`src/rtl/eth_pkg.sv`:
```
`default_nettype none
// +----------------------------------------------------------------------+
// | Module   : eth_pkg                                                    |
// | Brief    : Shared MII receive constants, state encoding, CRC helpers  |
// | Revision : 1.0                                                        |
// +----------------------------------------------------------------------+
package eth_pkg;

    typedef enum logic [1:0] {
        ST_IDLE     = 2'd0,
        ST_PREAMBLE = 2'd1,
        ST_DATA     = 2'd2,
        ST_DROP     = 2'd3
    } rx_state_t;

    localparam logic [3:0]  PREAMBLE_NIBBLE = 4'h5;
    localparam logic [3:0]  SFD_NIBBLE      = 4'hD;
    localparam logic [31:0] CRC32_POLY      = 32'h04C11DB7;
    localparam logic [31:0] CRC32_INIT      = 32'hFFFFFFFF;
    localparam logic [31:0] CRC32_RESIDUE   = 32'hC704DD7B;

    function automatic logic [31:0] bit_reverse32(input logic [31:0] v);
        logic [31:0] r;
        r = '0;
        for (int i = 0; i < 32; i++) begin
            r[i] = v[31-i];
        end
        return r;
    endfunction

endpackage
`default_nettype wire

```
`src/rtl/ethernet_receive_data_if.sv`:
```
`default_nettype none
// +----------------------------------------------------------------------+
// | Module   : ethernet_receive_data_if                                   |
// | Brief    : MII receive pins plus frame-buffer write/status signals    |
// | Revision : 1.0                                                        |
// +----------------------------------------------------------------------+
interface ethernet_receive_data_if #(
    parameter int ADR_W = 11
);
    logic [3:0]       ETH_RX_DATA;
    logic             ETH_RX_DV;
    logic             ETH_RX_ER;
    logic [7:0]       data;
    logic [ADR_W-1:0] data_adr;
    logic             data_we;
    logic [ADR_W-1:0] frame_len;
    logic             finish;
    logic             error;

    modport master (
        input  ETH_RX_DATA, ETH_RX_DV, ETH_RX_ER,
        output data, data_adr, data_we, frame_len, finish, error
    );

    modport slave (
        output ETH_RX_DATA, ETH_RX_DV, ETH_RX_ER,
        input  data, data_adr, data_we, frame_len, finish, error
    );
endinterface
`default_nettype wire

```
`src/rtl/eth_crc32_nibble.sv`:
```
`default_nettype none
// +----------------------------------------------------------------------+
// | Module   : eth_crc32_nibble                                           |
// | Brief    : Reflected CRC-32, one nibble per enabled cycle, LSB first  |
// | Revision : 1.0                                                        |
// +----------------------------------------------------------------------+
module eth_crc32_nibble
    import eth_pkg::*;
(
    input  wire logic        clk,
    input  wire logic        rst,
    input  wire logic        clear,
    input  wire logic        en,
    input  wire logic [3:0]  nibble,
    output logic      [31:0] crc
);
    localparam logic [31:0] POLY_REFL = bit_reverse32(CRC32_POLY);

    logic [31:0] crc_q;
    logic [31:0] crc_d;
    logic [31:0] step;

    always_comb begin
        crc_d = crc_q;
        step  = crc_q ^ {28'd0, nibble};
        if (clear) begin
            crc_d = CRC32_INIT;
        end else if (en) begin
            for (int i = 0; i < 4; i++) begin
                step = step[0] ? ((step >> 1) ^ POLY_REFL) : (step >> 1);
            end
            crc_d = step;
        end
    end

    always_ff @(posedge clk or posedge rst) begin
        if (rst) begin
            crc_q <= CRC32_INIT;
        end else begin
            crc_q <= crc_d;
        end
    end

    assign crc = crc_q;
endmodule
`default_nettype wire

```
`src/rtl/ethernet_receive_data.sv`:
```
`default_nettype none
// +----------------------------------------------------------------------+
// | Module   : ethernet_receive_data                                      |
// | Brief    : MII RX: strip preamble/SFD, pack nibbles, write buffer.    |
// |            Define MII_RX_CRC_CHECK_EN to flag frames with bad FCS.    |
// | Revision : 1.0                                                        |
// +----------------------------------------------------------------------+
module ethernet_receive_data
    import eth_pkg::*;
#(
    parameter int ETH_FRAME_SIZE = 70,
    parameter int ADR_W          = 11
) (
    input  wire logic               ETH_RX_CLK,
    input  wire logic               rst,
    ethernet_receive_data_if.master rx
);
    localparam logic [ADR_W-1:0] FRAME_MAX = ADR_W'(ETH_FRAME_SIZE);

    rx_state_t        state_q, state_d;
    logic             phase_q, phase_d;        // 1 = waiting for high nibble
    logic [3:0]       low_nib_q, low_nib_d;
    logic [ADR_W-1:0] byte_cnt_q, byte_cnt_d;
    logic             sfd_seen_q, sfd_seen_d;
    logic [7:0]       data_q, data_d;
    logic [ADR_W-1:0] data_adr_q, data_adr_d;
    logic             data_we_q, data_we_d;
    logic [ADR_W-1:0] frame_len_q, frame_len_d;
    logic             finish_q, finish_d;
    logic             error_q, error_d;

    logic [3:0] nib;
    logic       dv;
    logic       er;
    logic       sfd_hit;
    logic       crc_bad;

    assign nib     = rx.ETH_RX_DATA;
    assign dv      = rx.ETH_RX_DV;
    assign er      = rx.ETH_RX_ER;
    assign sfd_hit = (state_q == ST_PREAMBLE) && dv && !er && (nib == SFD_NIBBLE);

`ifdef MII_RX_CRC_CHECK_EN
    logic [31:0] crc;

    eth_crc32_nibble u_crc (
        .clk    (ETH_RX_CLK),
        .rst    (rst),
        .clear  (sfd_hit),
        .en     ((state_q == ST_DATA) && dv && !er),
        .nibble (nib),
        .crc    (crc)
    );

    // The running register is LSB-first; the residue constant is MSB-first.
    assign crc_bad = (bit_reverse32(crc) != CRC32_RESIDUE);
`else
    assign crc_bad = 1'b0;
`endif

    always_ff @(posedge ETH_RX_CLK or posedge rst) begin
        if (rst) begin
            state_q <= ST_IDLE;
        end else begin
            state_q <= state_d;
        end
    end

    always_comb begin
        state_d = state_q;
        unique case (state_q)
            ST_IDLE: begin
                if (dv) begin
                    state_d = (nib == PREAMBLE_NIBBLE) ? ST_PREAMBLE : ST_DROP;
                end
            end
            ST_PREAMBLE: begin
                if (!dv)                         state_d = ST_IDLE;
                else if (er)                     state_d = ST_DROP;
                else if (nib == SFD_NIBBLE)      state_d = ST_DATA;
                else if (nib != PREAMBLE_NIBBLE) state_d = ST_DROP;
            end
            ST_DATA: begin
                if (!dv)                                 state_d = ST_IDLE;
                else if (er)                             state_d = ST_DROP;
                else if (phase_q && byte_cnt_q == FRAME_MAX) state_d = ST_DROP;
            end
            ST_DROP: begin
                if (!dv) state_d = ST_IDLE;
            end
            default: state_d = ST_IDLE;
        endcase
    end

    always_comb begin
        phase_d     = phase_q;
        low_nib_d   = low_nib_q;
        byte_cnt_d  = byte_cnt_q;
        sfd_seen_d  = sfd_seen_q;
        data_d      = data_q;
        data_adr_d  = data_adr_q;
        data_we_d   = 1'b0;
        frame_len_d = frame_len_q;
        finish_d    = 1'b0;
        error_d     = error_q;
        unique case (state_q)
            ST_IDLE: begin
                sfd_seen_d = 1'b0;
            end
            ST_PREAMBLE: begin
                if (sfd_hit) begin
                    sfd_seen_d = 1'b1;
                    error_d    = 1'b0;
                    byte_cnt_d = '0;
                    phase_d    = 1'b0;
                end
            end
            ST_DATA: begin
                if (!dv) begin
                    finish_d    = 1'b1;
                    frame_len_d = byte_cnt_q;
                    sfd_seen_d  = 1'b0;
                    if (phase_q || crc_bad) error_d = 1'b1;
                end else if (er) begin
                    error_d = 1'b1;
                end else if (!phase_q) begin
                    low_nib_d = nib;
                    phase_d   = 1'b1;
                end else begin
                    phase_d = 1'b0;
                    if (byte_cnt_q == FRAME_MAX) begin
                        error_d = 1'b1;
                    end else begin
                        data_d     = {nib, low_nib_q};
                        data_adr_d = byte_cnt_q;
                        data_we_d  = 1'b1;
                        byte_cnt_d = byte_cnt_q + 1'b1;
                    end
                end
            end
            ST_DROP: begin
                if (!dv) begin
                    sfd_seen_d = 1'b0;
                    if (sfd_seen_q) begin
                        finish_d    = 1'b1;
                        frame_len_d = byte_cnt_q;
                    end
                end
            end
            default: ;
        endcase
    end

    always_ff @(posedge ETH_RX_CLK or posedge rst) begin
        if (rst) begin
            phase_q     <= 1'b0;
            low_nib_q   <= '0;
            byte_cnt_q  <= '0;
            sfd_seen_q  <= 1'b0;
            data_q      <= '0;
            data_adr_q  <= '0;
            data_we_q   <= 1'b0;
            frame_len_q <= '0;
            finish_q    <= 1'b0;
            error_q     <= 1'b0;
        end else begin
            phase_q     <= phase_d;
            low_nib_q   <= low_nib_d;
            byte_cnt_q  <= byte_cnt_d;
            sfd_seen_q  <= sfd_seen_d;
            data_q      <= data_d;
            data_adr_q  <= data_adr_d;
            data_we_q   <= data_we_d;
            frame_len_q <= frame_len_d;
            finish_q    <= finish_d;
            error_q     <= error_d;
        end
    end

    assign rx.data      = data_q;
    assign rx.data_adr  = data_adr_q;
    assign rx.data_we   = data_we_q;
    assign rx.frame_len = frame_len_q;
    assign rx.finish    = finish_q;
    assign rx.error     = error_q;
endmodule
`default_nettype wire

```
`src/flat_wrapper.sv`:
```
// flat-port wrapper written by rule: the top's interface ports become plain ports
module ethernet_receive_data_flat import eth_pkg::*;
#(
    parameter int ETH_FRAME_SIZE = 70,
    parameter int ADR_W          = 11
)
  (ETH_RX_CLK, rst, rx_ETH_RX_DATA, rx_ETH_RX_DV, rx_ETH_RX_ER, rx_data, rx_data_adr, rx_data_we, rx_frame_len, rx_finish, rx_error);
  ethernet_receive_data_if #(.ADR_W(ADR_W)) rx_i ();
  input  wire logic ETH_RX_CLK;
  input  wire logic rst;
  input wire logic [$bits(rx_i.ETH_RX_DATA)-1:0] rx_ETH_RX_DATA;
  input wire logic [$bits(rx_i.ETH_RX_DV)-1:0] rx_ETH_RX_DV;
  input wire logic [$bits(rx_i.ETH_RX_ER)-1:0] rx_ETH_RX_ER;
  output wire logic [$bits(rx_i.data)-1:0] rx_data;
  output wire logic [$bits(rx_i.data_adr)-1:0] rx_data_adr;
  output wire logic [$bits(rx_i.data_we)-1:0] rx_data_we;
  output wire logic [$bits(rx_i.frame_len)-1:0] rx_frame_len;
  output wire logic [$bits(rx_i.finish)-1:0] rx_finish;
  output wire logic [$bits(rx_i.error)-1:0] rx_error;
  assign rx_i.ETH_RX_DATA = rx_ETH_RX_DATA;
  assign rx_i.ETH_RX_DV = rx_ETH_RX_DV;
  assign rx_i.ETH_RX_ER = rx_ETH_RX_ER;
  assign rx_data = rx_i.data;
  assign rx_data_adr = rx_i.data_adr;
  assign rx_data_we = rx_i.data_we;
  assign rx_frame_len = rx_i.frame_len;
  assign rx_finish = rx_i.finish;
  assign rx_error = rx_i.error;
  ethernet_receive_data #(.ETH_FRAME_SIZE(ETH_FRAME_SIZE), .ADR_W(ADR_W)) u_core (.ETH_RX_CLK(ETH_RX_CLK), .rst(rst), .rx(rx_i));
endmodule
```
`config.mk`:
```
export PLATFORM = asap7
export DESIGN_NAME = ethernet_receive_data_flat
export DESIGN_NICKNAME = d
export VERILOG_FILES = /design/src/rtl/eth_pkg.sv /design/src/rtl/ethernet_receive_data_if.sv /design/src/rtl/eth_crc32_nibble.sv /design/src/rtl/ethernet_receive_data.sv /design/src/flat_wrapper.sv
export SDC_FILE = /design/constraint.sdc
export NUM_CORES = 1
export LEC_CHECK = 0
export ABC_CLOCK_PERIOD_IN_PS = 294
export BUFFER_PORTS_ARGS = -buffer_cell BUFx2_ASAP7_75t_R
export CAP_MARGIN = 20
export CELL_PAD_IN_SITES_DETAIL_PLACEMENT = 1
export CELL_PAD_IN_SITES_GLOBAL_PLACEMENT = 2
export CORE_MARGIN = 1
export CORE_UTILIZATION = 39
export CORNER = BC
export DETAILED_ROUTE_END_ITERATION = 8
export HOLD_SLACK_MARGIN = 6.0
export MAX_ROUTING_LAYER = M5
export PLACE_DENSITY = 0.92
export SLEW_MARGIN = 20
export SYNTH_ARGS = -nofsm -noshare
export SYNTH_HDL_FRONTEND = slang
export SYNTH_HIERARCHICAL = 1
export SYNTH_MINIMUM_KEEP_SIZE = 0
export SYNTH_SLANG_ARGS = --single-unit
```
`constraint.sdc`:
```
# times in ps, capacitances in fF
create_clock -name ETH_RX_CLK -period 294 [get_ports ETH_RX_CLK]
set_clock_uncertainty 10 [all_clocks]
set_input_delay 29.4 -clock ETH_RX_CLK [delete_from_list [all_inputs] [get_ports ETH_RX_CLK]]
set_output_delay 29.4 -clock ETH_RX_CLK [all_outputs]
set_load 10 [all_outputs]
```
==> results of run 1 <==
[where the power goes]
group	internal [mW]	total [mW]	switching, mW
sequential	0.426	0.518	0.0911
clock	0.0529	0.138	0.0847
combinational	0.277	0.767	0.490
total	0.757	1.42	0.666
[placed cells by master (no fill, tap or decap), types with 3 or more instances in the layout]
cell         synthesis  final
OAI22x1              3      3
OA21x2              44     44
NAND2x1             18     18
OR2x2                7      7
OR5x1                4      4
AOI21x1              7      7
OR4x1                3      3
OA211x2              5      5
DFFASRHQNx1         52     52
AO22x1               3      3
OR3x1               26     26
BUFx3                5      4
AND4x1               4      4
AOI211x1             5      5
INVx1               51     51
BUFx2               10     56
AND3x1               4      4
AO21x1               4      4
NOR2x1               3      3
OAI21x1              3      3
TIEHIx1              1     52
[logic make-up (layout without fill, tap and decap cells)]
family                 Yosys count  after routing  share of synthesized area [%]
other                            1             52                          0.112
AOI/OAI and AO/OA               78             78                           22.8
DFF                             52             52                           50.3
and+or+nand+nor                 73             73                           17.1
buffers and inverters           70            116                           9.71
[critical path, cell delays in order, from the launching register on]
cell	delay [ps]
DFFASRHQNx1	66
OR5x1	63
OR2x6	31
INVx2	33
OA21x2	26
[area by class of cell]
type                       count  area [sq um]  area share, %
tap                           72          2.10           4.47
multi-input combinational    151          15.6           33.3
clock buffer                   7         0.671           1.43
sequential                    52          19.7           42.0
clock inverter                 1        0.0729          0.155
tie                           52          2.27           4.84
timing repair buffer          55          4.14           8.82
inverter                      53          2.35           5.00
[per-layer routing]
layer  share of wire, %  vias to the layer above  global-route usage [%]  routed length [um]
M4                  6.2                       27                    1.11                  47
M5                  2.7                        0                    1.74                  20
M7                    0                        -                       -                   0
M6                    0                        0                       -                   0
M1                    -                     1048                       -                   -
M2                   41                     1535                    16.0                 312
M3                   49                      132                    12.7                 373
[sequential cells by signal, indices dropped and copies added, names as in the netlist, 2 cells and up]
signal               cells
u_core/state_q           2
u_core/low_nib_q         4
u_core/rx.data           8
u_core/byte_cnt_q       11
u_core/rx.data_adr      11
u_core/rx.frame_len     11
[worst max-delay path by stage]
stage	from	endpoint	slack, ps	cells past startpoint
final	u_core/state_q[1]	u_core/rx.data[6]	46	4
after global routing	u_core/state_q[1]	u_core/rx.data[6]	40	4
after CTS	u_core/state_q[1]	u_core/rx.data[4]	48	4
after detailed placement	rx_ETH_RX_DV	u_core/rx.data[4]	49	6
after global placement	rx_ETH_RX_DV	u_core/byte_cnt_q[2]	52	6
after floorplan	u_core/byte_cnt_q[1]	u_core/state_q[0]	68	6
[repair_timing]
action	4_1_cts	5_1_grt
hold buffers	9	1
endpoints found under the hold margin	8	1
resized for setup	0	0
==> metrics.csv, run 1 <==
metric,value,unit
most used flip-flop cell after synthesis,DFFASRHQNx1,
worst path arrival time,267,ps
I/O pins,41,
Routed WL,754,um
Antenna Diode Count,0,
vias in the first global route,2579,
total negative slack,0,ps
ratio of cells with drive above 1 in the final layout,34.2,%
largest net degree at the start of global routing,31,
core area,97.1,sq um
max cap viols,0,
Hold EP,u_core/sfd_seen_q,
Worst R2R Start,u_core/state_q[1],
fill cell count,673,
ANT nets after route,0,
P&R area growth vs syn,19.8,%
"Setup Fix Bufs, Post-CTS",0,
Initial Utilization,40.4,%
RSZ-0062 raised after global routing,no,
most frequent cell after synthesis,DFFASRHQNx1,
worst min path class,input port to register,
f_max,4.03,GHz
Die Area,145,sq um
clock-pin slew on the worst setup and hold paths,34,ps
Mean Syn Cell Area,0.143,sq um
setup violators final,0,
DRT Pass-1 Iters,4,
Worst R2R End,u_core/rx.data[6],
detailed placer's ending HPWL,550,um
Netlist cell types,29,
largest cells by area after synthesis,"DFFASRHQNx1, OA21x2, OR3x1, INVx1, NAND2x1",
Mapped Cells,274,
r2r setup slk,46,ps
CTS Buf Count,5,
routed length per instance,1.70,um
Syn Std Cell Area,39.2,sq um
"flops & latches, synth",52,
first-pass GRT wire length,1.26,mm
"Core Util, Final",48.4,%
run status,finished clean,
RD Place Congestion,0.601,
root buffer cell,BUFx2,
CTS tree,done,
Via density,6.19,
pre-CTS setup slack,49.3,ps
"Seq/Total Area, Yosys",50.3,%
Clock Sinks,52,
post-synth top area share,50.3,%
Tmin final,248,ps
worst hold slack,10.2,ps
Layout Cells excl Fill,443,
endpoint type of the worst setup path,register,
HP Start,rx_ETH_RX_DV,
Skew-Pair Late Insertion Delay,43,ps
row count,36,
overall power,1.42,mW
worst setup margin,46.0,ps
H-tree Lvls,2,
Tcrit/Tclk final,84.4,%
hold depth,3,
DP Area,45.5,sq um
clock buffer depth,2,
GRT Overall Usage,8.40,%
Slew Limit Headroom,56.6,%
Worst Tran Pin Value,139,ps
"Max FO, Critical Path",25,
die extent in x,12.0,um
post-synthesis async set-or-reset flop share,100,%
PD cells,30300,nW/um^2
Leak,21.6,nW
DRC,0,
crit path kind,register to register,
Die Ht,12.0,um
DR iter-0 viols,83,
largest area contributor in the netlist,DFFASRHQNx1,
"Slew Viols, Final",0,
Register-to-Register Path Depth,4,
Worst EP required,313,ps
GRT overflow,0,
vias,2742,
IO Port Bufs,40,
maximum VDD drop,0.00875,V
Layout Nets,378,
dpl cells,425,
final instance area,47.0,sq um
"Hold Vio Cnt, Final",0,
synth warn,33,
startpoint types,register,
Post-synth top cells,"DFFASRHQNx1, INVx1, OA21x2, OR3x1, NAND2x1",
Power figures use the tool's default switching activity.
==> inputs of run 2 (changes only) <==
--- a/config.mk
+++ b/config.mk
@@ -5,7 +5,8 @@
 export SDC_FILE = /design/constraint.sdc
 export NUM_CORES = 1
 export LEC_CHECK = 0
-export ABC_CLOCK_PERIOD_IN_PS = 294
+export ABC_AREA = 1
+export ABC_CLOCK_PERIOD_IN_PS = 260
 export BUFFER_PORTS_ARGS = -buffer_cell BUFx2_ASAP7_75t_R
 export CAP_MARGIN = 20
 export CELL_PAD_IN_SITES_DETAIL_PLACEMENT = 1
@@ -16,7 +17,7 @@
 export DETAILED_ROUTE_END_ITERATION = 8
 export HOLD_SLACK_MARGIN = 6.0
 export MAX_ROUTING_LAYER = M5
-export PLACE_DENSITY = 0.92
+export PLACE_DENSITY = 0.93
 export SLEW_MARGIN = 20
 export SYNTH_ARGS = -nofsm -noshare
 export SYNTH_HDL_FRONTEND = slang
==> constraint.sdc (replaced) <==
# times in ps, capacitances in fF
create_clock -name ETH_RX_CLK -period 260 [get_ports ETH_RX_CLK]
set_clock_uncertainty 10 [all_clocks]
set_input_delay 26 -clock ETH_RX_CLK [delete_from_list [all_inputs] [get_ports ETH_RX_CLK]]
set_output_delay 26 -clock ETH_RX_CLK [all_outputs]
set_load 10 [all_outputs]
==> run 2 against run 1 <==
- first-iteration DRC count is 16% higher
- clock power shrank 7%
- sequential power fell by 7.9%
- maximum frequency grew 5.6%
- hold slack better by 0.70 ps
- design area rose by 7.2%
- total power fell by 11%
- via count up 1.3%
- die area rose by 7.4%
- combinational power shrank 14%
==> metrics.csv, run 2 <==
metric,value,unit
most used flip-flop cell after synthesis,DFFASRHQNx1,
detailed placer's ending HPWL,574,um
"Seq/Total Area, Yosys",46.1,%
Die Area,155,sq um
ratio of cells with drive above 1 in the final layout,19.7,%
DR iter-0 viols,96,
Slew Limit Headroom,62.1,%
Die Ht,12.5,um
I/O pins,41,
largest cells by area after synthesis,"DFFASRHQNx1, NAND2x1, OAI21x1, NOR2x1, AO21x1",
PD cells,25100,nW/um^2
startpoint types,register,
GRT overflow,0,
worst path arrival time,253,ps
DRC,0,
IO Port Bufs,40,
global routing's busiest layer,M2,
Routed WL,761,um
Worst Tran Pin Value,121,ps
Clock Sinks,52,
Mean Syn Cell Area,0.135,sq um
Tmin final,235,ps
Post-synth top cells,"INVx1, DFFASRHQNx1, NAND2x1, NOR2x1, OAI21x1",
clock-pin slew on the worst setup and hold paths,35,ps
P&R area growth vs syn,17.9,%
DP Area,49.1,sq um
CTS resizes,0,
Pint,0.606,mW
Mapped Cells,317,
Layout Nets,425,
first-pass GRT wire length,1.28,mm
root buffer cell,BUFx2,
setup violators final,0,
DRT Pass-1 Iters,2,
post-synth top area share,46.1,%
maximum VDD drop,0.00919,V
crit path kind,register to register,
largest area contributor in the netlist,DFFASRHQNx1,
"flops & latches, synth",52,
ANT nets after route,0,
most frequent cell after synthesis,INVx1,
row count,38,
post-synthesis async set-or-reset flop share,100,%
total negative slack,0,ps
Clock power frac,10.2,%
largest net degree at the start of global routing,53,
H-tree Lvls,2,
overall power,1.26,mW
"Hold Vio Cnt, Final",0,
Psw,0.657,mW
"Slew Viols, Final",0,
die extent in x,12.5,um
clock buffer depth,2,
endpoint type of the worst setup path,register,
M4 Resource Use GR,1.44,%
Leak,23.3,nW
GRT Overall Usage,8.27,%
Tcrit/Tclk final,90.4,%
synth warn,33,
fill cell count,741,
Via density,5.63,
vias,2778,
sequential share of power,37.7,%
max cap viols,0,
M2 usage,14.5,%
"Max FO, Critical Path",19,
M3 global-route usage,13.1,%
CTS tree,done,
Syn Std Cell Area,42.7,sq um
sw frac,52.0,%
Skew-Pair Late Insertion Delay,43,ps
"most common cell after layout, fill and taps aside",INVx1,
final instance area,50.3,sq um
core area,107,sq um
Initial Utilization,40.0,%
vias in the first global route,2779,
"commonest non-fill, non-tap cells in the layout","INVx1, BUFx2, DFFASRHQNx1, TIEHIx1, NAND2x1",
Antenna Diode Count,0,
f_max,4.26,GHz
run status,finished clean,
RSZ-0062 raised after global routing,no,
CTS Buf Count,5,
routed length per instance,1.54,um
RD Place Congestion,0.554,
Netlist cell types,28,
Worst EP required,278,ps
"Setup Fix Bufs, Post-CTS",0,
worst min path class,input port to register,
Comb power frac,52.1,%
run 2: cell types whose count changed after synthesis, moves of 7 or more:
cell	before	now
OR3x1	26	1
INVx1	51	58
OAI21x1	3	33
NAND2x1	18	51
OR2x2	7	0
NOR2x1	3	34
AO21x1	4	31
OA21x2	44	1
BUFx2	10	3
run 2: what timing repair did:
| item | CTS | global route |
|---|---|---|
| endpoints found under the hold margin | 11 | 0 |
| hold buffers | 10 | 0 |
| setup endpoints to repair | 0 | 0 |
run 2: cell families after synthesis:
logic type	count (synthesis)	synth area share, %
simple gates	110	24.4
buf+inv	79	10.8
compound gates	73	17.8
flops	52	46.1
xor+xnor	2	0.751
other cells	1	0.102
run 2: final cells by class:
cell class                 instances  area (sq um)  area share (%)
timing repair buffer              55          4.20            8.34
tie                               52          2.27            4.52
inverter                          66          3.08            6.11
tap                               76          2.22            4.40
multi-input combinational        185          18.4            36.5
sequential                        52          19.7            39.2
clock inverter                     2         0.146           0.290
clock buffer                       5         0.365           0.724
run 2: per-stage QoR:
step | setup slack [ps] | hold slack, ps | instances | util (%)
final | 25.0 | 10.9 | 493 | 47.1
after global routing | 16.0 | 9.17 | 493 | 47.1
after CTS | 25.7 | 10.0 | 493 | 47.1
after detailed placement | 33.2 | 28.5 | 476 | 45.9
after global placement | 34.9 | 27.8 | 476 | 45.9
after floorplan | 51.8 | 18.3 | 368 | -
run 2: metal layers:
layer | vias up | routed length [um]
M5 | 0 | 28
M1 | 1109 | -
M4 | 27 | 55
M3 | 106 | 371
M6 | 0 | 0
M7 | - | 0
M2 | 1536 | 306
run 2: critical path, stage by stage (launching register included):
cell	delay [ps]
DFFASRHQNx1	65
INVx4	15
NOR2x2	21
AND2x4	27
INVx3	6
OAI21x1	10
OAI21x1	8
BUFx6f	23
INVx1	16
OAI21x1	11
run 2: path summary, 6_finish.rpt:
| kind | start | slack [ps] | endpoint | cells after the start |
|---|---|---|---|---|
| worst max-delay path | u_core/state_q[0] | 25 | u_core/byte_cnt_q[0] | 9 |
| worst min-delay path | rx_ETH_RX_DATA[3] | 11 | u_core/low_nib_q[3] | 4 |
| worst max register to register | u_core/state_q[0] | 25 | u_core/byte_cnt_q[0] | 9 |
| worst min register to register | u_core/rx.data_adr[3] | 28 | u_core/rx.data_adr[3] | 1 |
| max in group asynchronous | rst | 195 | u_core/rx.data[0] | 4 |
| min in group asynchronous | rst | 15 | u_core/rx.data_adr[3] | 4 |
run 2: power groups by stage:
stage	Combinational, mW	Sequential (mW)	Clock [mW]
floorplan	0.581	0.464	0
global placement	0.653	0.484	0
detailed placement	0.660	0.486	0
CTS	0.664	0.478	0.131
global route	0.687	0.484	0.138
finish	0.658	0.477	0.129
==> inputs of run 3 (changes only) <==
--- a/config.mk
+++ b/config.mk
@@ -17,7 +17,7 @@
 export DETAILED_ROUTE_END_ITERATION = 8
 export HOLD_SLACK_MARGIN = 6.0
 export MAX_ROUTING_LAYER = M5
-export PLACE_DENSITY = 0.93
+export PLACE_DENSITY_LB_ADDON = 0.1
 export SLEW_MARGIN = 20
 export SYNTH_ARGS = -nofsm -noshare
 export SYNTH_HDL_FRONTEND = slang
==> run 3 against run 2 <==
- global-route usage is 0.37 points higher
- via count is 0.79% lower
- maximum frequency is 0.66% lower
- register-to-register slack worse by 2 ps
- critical endpoint is now u_core/byte_cnt_q[7]
- sequential share of layout area is 0.18 points lower
- largest power group unchanged
- clock power hardly changed
==> metrics.csv, run 3 (synthesis gave the netlist of run 2 again) <==
metric,value,unit
f_max,4.23,GHz
RSZ-0062 raised after global routing,no,
worst path arrival time,256,ps
total negative slack,0,ps
run status,finished clean,
Worst EP required,280,ps
detailed placer's ending HPWL,594,um
H-tree Lvls,2,
ratio of cells with drive above 1 in the final layout,20.0,%
IO Port Bufs,40,
CTS Buf Count,5,
r2r setup slk,23,ps
"Max FO, Critical Path",15,
pre-CTS setup slack,30.6,ps
PD cells,25100,nW/um^2
P&R area growth vs syn,18.4,%
Initial Utilization,40.0,%
endpoint type of the worst setup path,register,
Die Ht,12.5,um
Worst Tran Pin Value,114,ps
crit path to,u_core/byte_cnt_q[7],
Tcrit/Tclk final,91.0,%
Antenna Diode Count,0,
Via density,5.57,
GRT Overall Usage,8.64,%
Layout Nets,427,
root buffer cell,BUFx2,
DRT Pass-1 Iters,3,
Clock Sinks,52,
"commonest non-fill, non-tap cells in the layout","INVx1, BUFx2, DFFASRHQNx1, TIEHIx1, NAND2x1",
clock buffer depth,2,
"most common cell after layout, fill and taps aside",INVx1,
Skew-Pair Late Insertion Delay,43,ps
largest net degree at the start of global routing,53,
fill cell count,777,
"Hold Vio Cnt, Final",0,
overall power,1.27,mW
core area,107,sq um
"Core Util, Final",47.3,%
GRT overflow,0,
Die Area,155,sq um
maximum VDD drop,0.00872,V
Worst R2R End,u_core/byte_cnt_q[7],
row count,38,
I/O pins,41,
Worst R2R Start,u_core/state_q[1],
vias,2756,
die extent in x,12.5,um
Leak,23.7,nW
clock-pin slew on the worst setup and hold paths,36,ps
DRC,0,
crit path kind,register to register,
ANT nets after route,0,
"Slew Viols, Final",0,
Slew Limit Headroom,64.2,%
Register-to-Register Path Depth,8,
setup violators final,0,
CTS tree,done,
Tmin final,237,ps
DR iter-0 viols,65,
worst setup margin,23.5,ps
startpoint types,register,
first-pass GRT wire length,1.31,mm
max cap viols,0,
RD Place Congestion,0.553,
worst min path class,input port to register,
CP startpoint,u_core/state_q[1],
vias in the first global route,2691,
Routed WL,789,um
routed length per instance,1.59,um
[run 3: layer usage]
metal	up-vias	wire length, um	track usage [%]
M4	22	52	2.04
M2	1534	357	16.5
M7	-	0	-
M1	1113	-	-
M5	0	26	1.79
M6	0	0	-
M3	87	353	12.3
[run 3: worst min path at each step]
| stage | startpoint | to | slack, ps | depth (start not counted) |
|---|---|---|---|---|
| 2_1_floorplan | rx_ETH_RX_DATA[0] | u_core/rx.data[4] | 18 | 2 |
| 3_3_place_gp | u_core/rx.data_adr[5] | u_core/rx.data_adr[5] | 28 | 1 |
| 3_5_place_dp | u_core/rx.data_adr[7] | u_core/rx.data_adr[7] | 28 | 1 |
| 4_1_cts | rst | u_core/rx.data_we | 6 | 3 |
| 5_1_grt | rx_ETH_RX_DATA[3] | u_core/low_nib_q[3] | 11 | 4 |
| 6_report | rx_ETH_RX_ER | u_core/state_q[0] | 12 | 6 |
[run 3: where the power goes]
| part | switching [mW] | internal, mW | leakage [nW] | total [mW] |
|---|---|---|---|---|
| clock network | 0.0982 | 0.0312 | 0.315 | 0.129 |
| logic | 0.468 | 0.196 | 17.7 | 0.664 |
| registers | 0.0921 | 0.382 | 5.71 | 0.475 |
[run 3: worst max-delay path, cell delays in order, from the launching register on]
cell and delay (ps):
DFFASRHQNx1 68, NOR2x2 33, AND2x4 27, INVx3 6
OAI21x1 10, OAI21x1 16, BUFx6f 26, NAND2x1 11
OAI21x1 7
[run 3: stage by stage]
step | hold WS [ps] | instances | cell area (sq um)
CTS | 6.32 | 494 | 50.5
detailed placement | 28.5 | 478 | 49.3
floorplan | 18.3 | 368 | 45.0
global route | 11.2 | 495 | 50.6
finish | 11.9 | 495 | 50.6
global placement | 28.1 | 478 | 49.3
[run 3: final cells by class]
cell class                 count  area (sq um)  share of cell area [%]
sequential                    52          19.7                    39.0
multi-input combinational    185          18.4                    36.3
timing repair buffer          57          4.43                    8.76
inverter                      66          3.08                    6.08
tie                           52          2.27                    4.50
tap                           76          2.22                    4.38
clock buffer                   5         0.365                   0.721
clock inverter                 2         0.146                   0.288
[run 3: what timing repair did]
action / CTS / global route
setup buffers: 0 / 0
gates resized for setup: 0 / 0
hold endpoints to repair: 9 / 3
hold buffers: 9 / 1
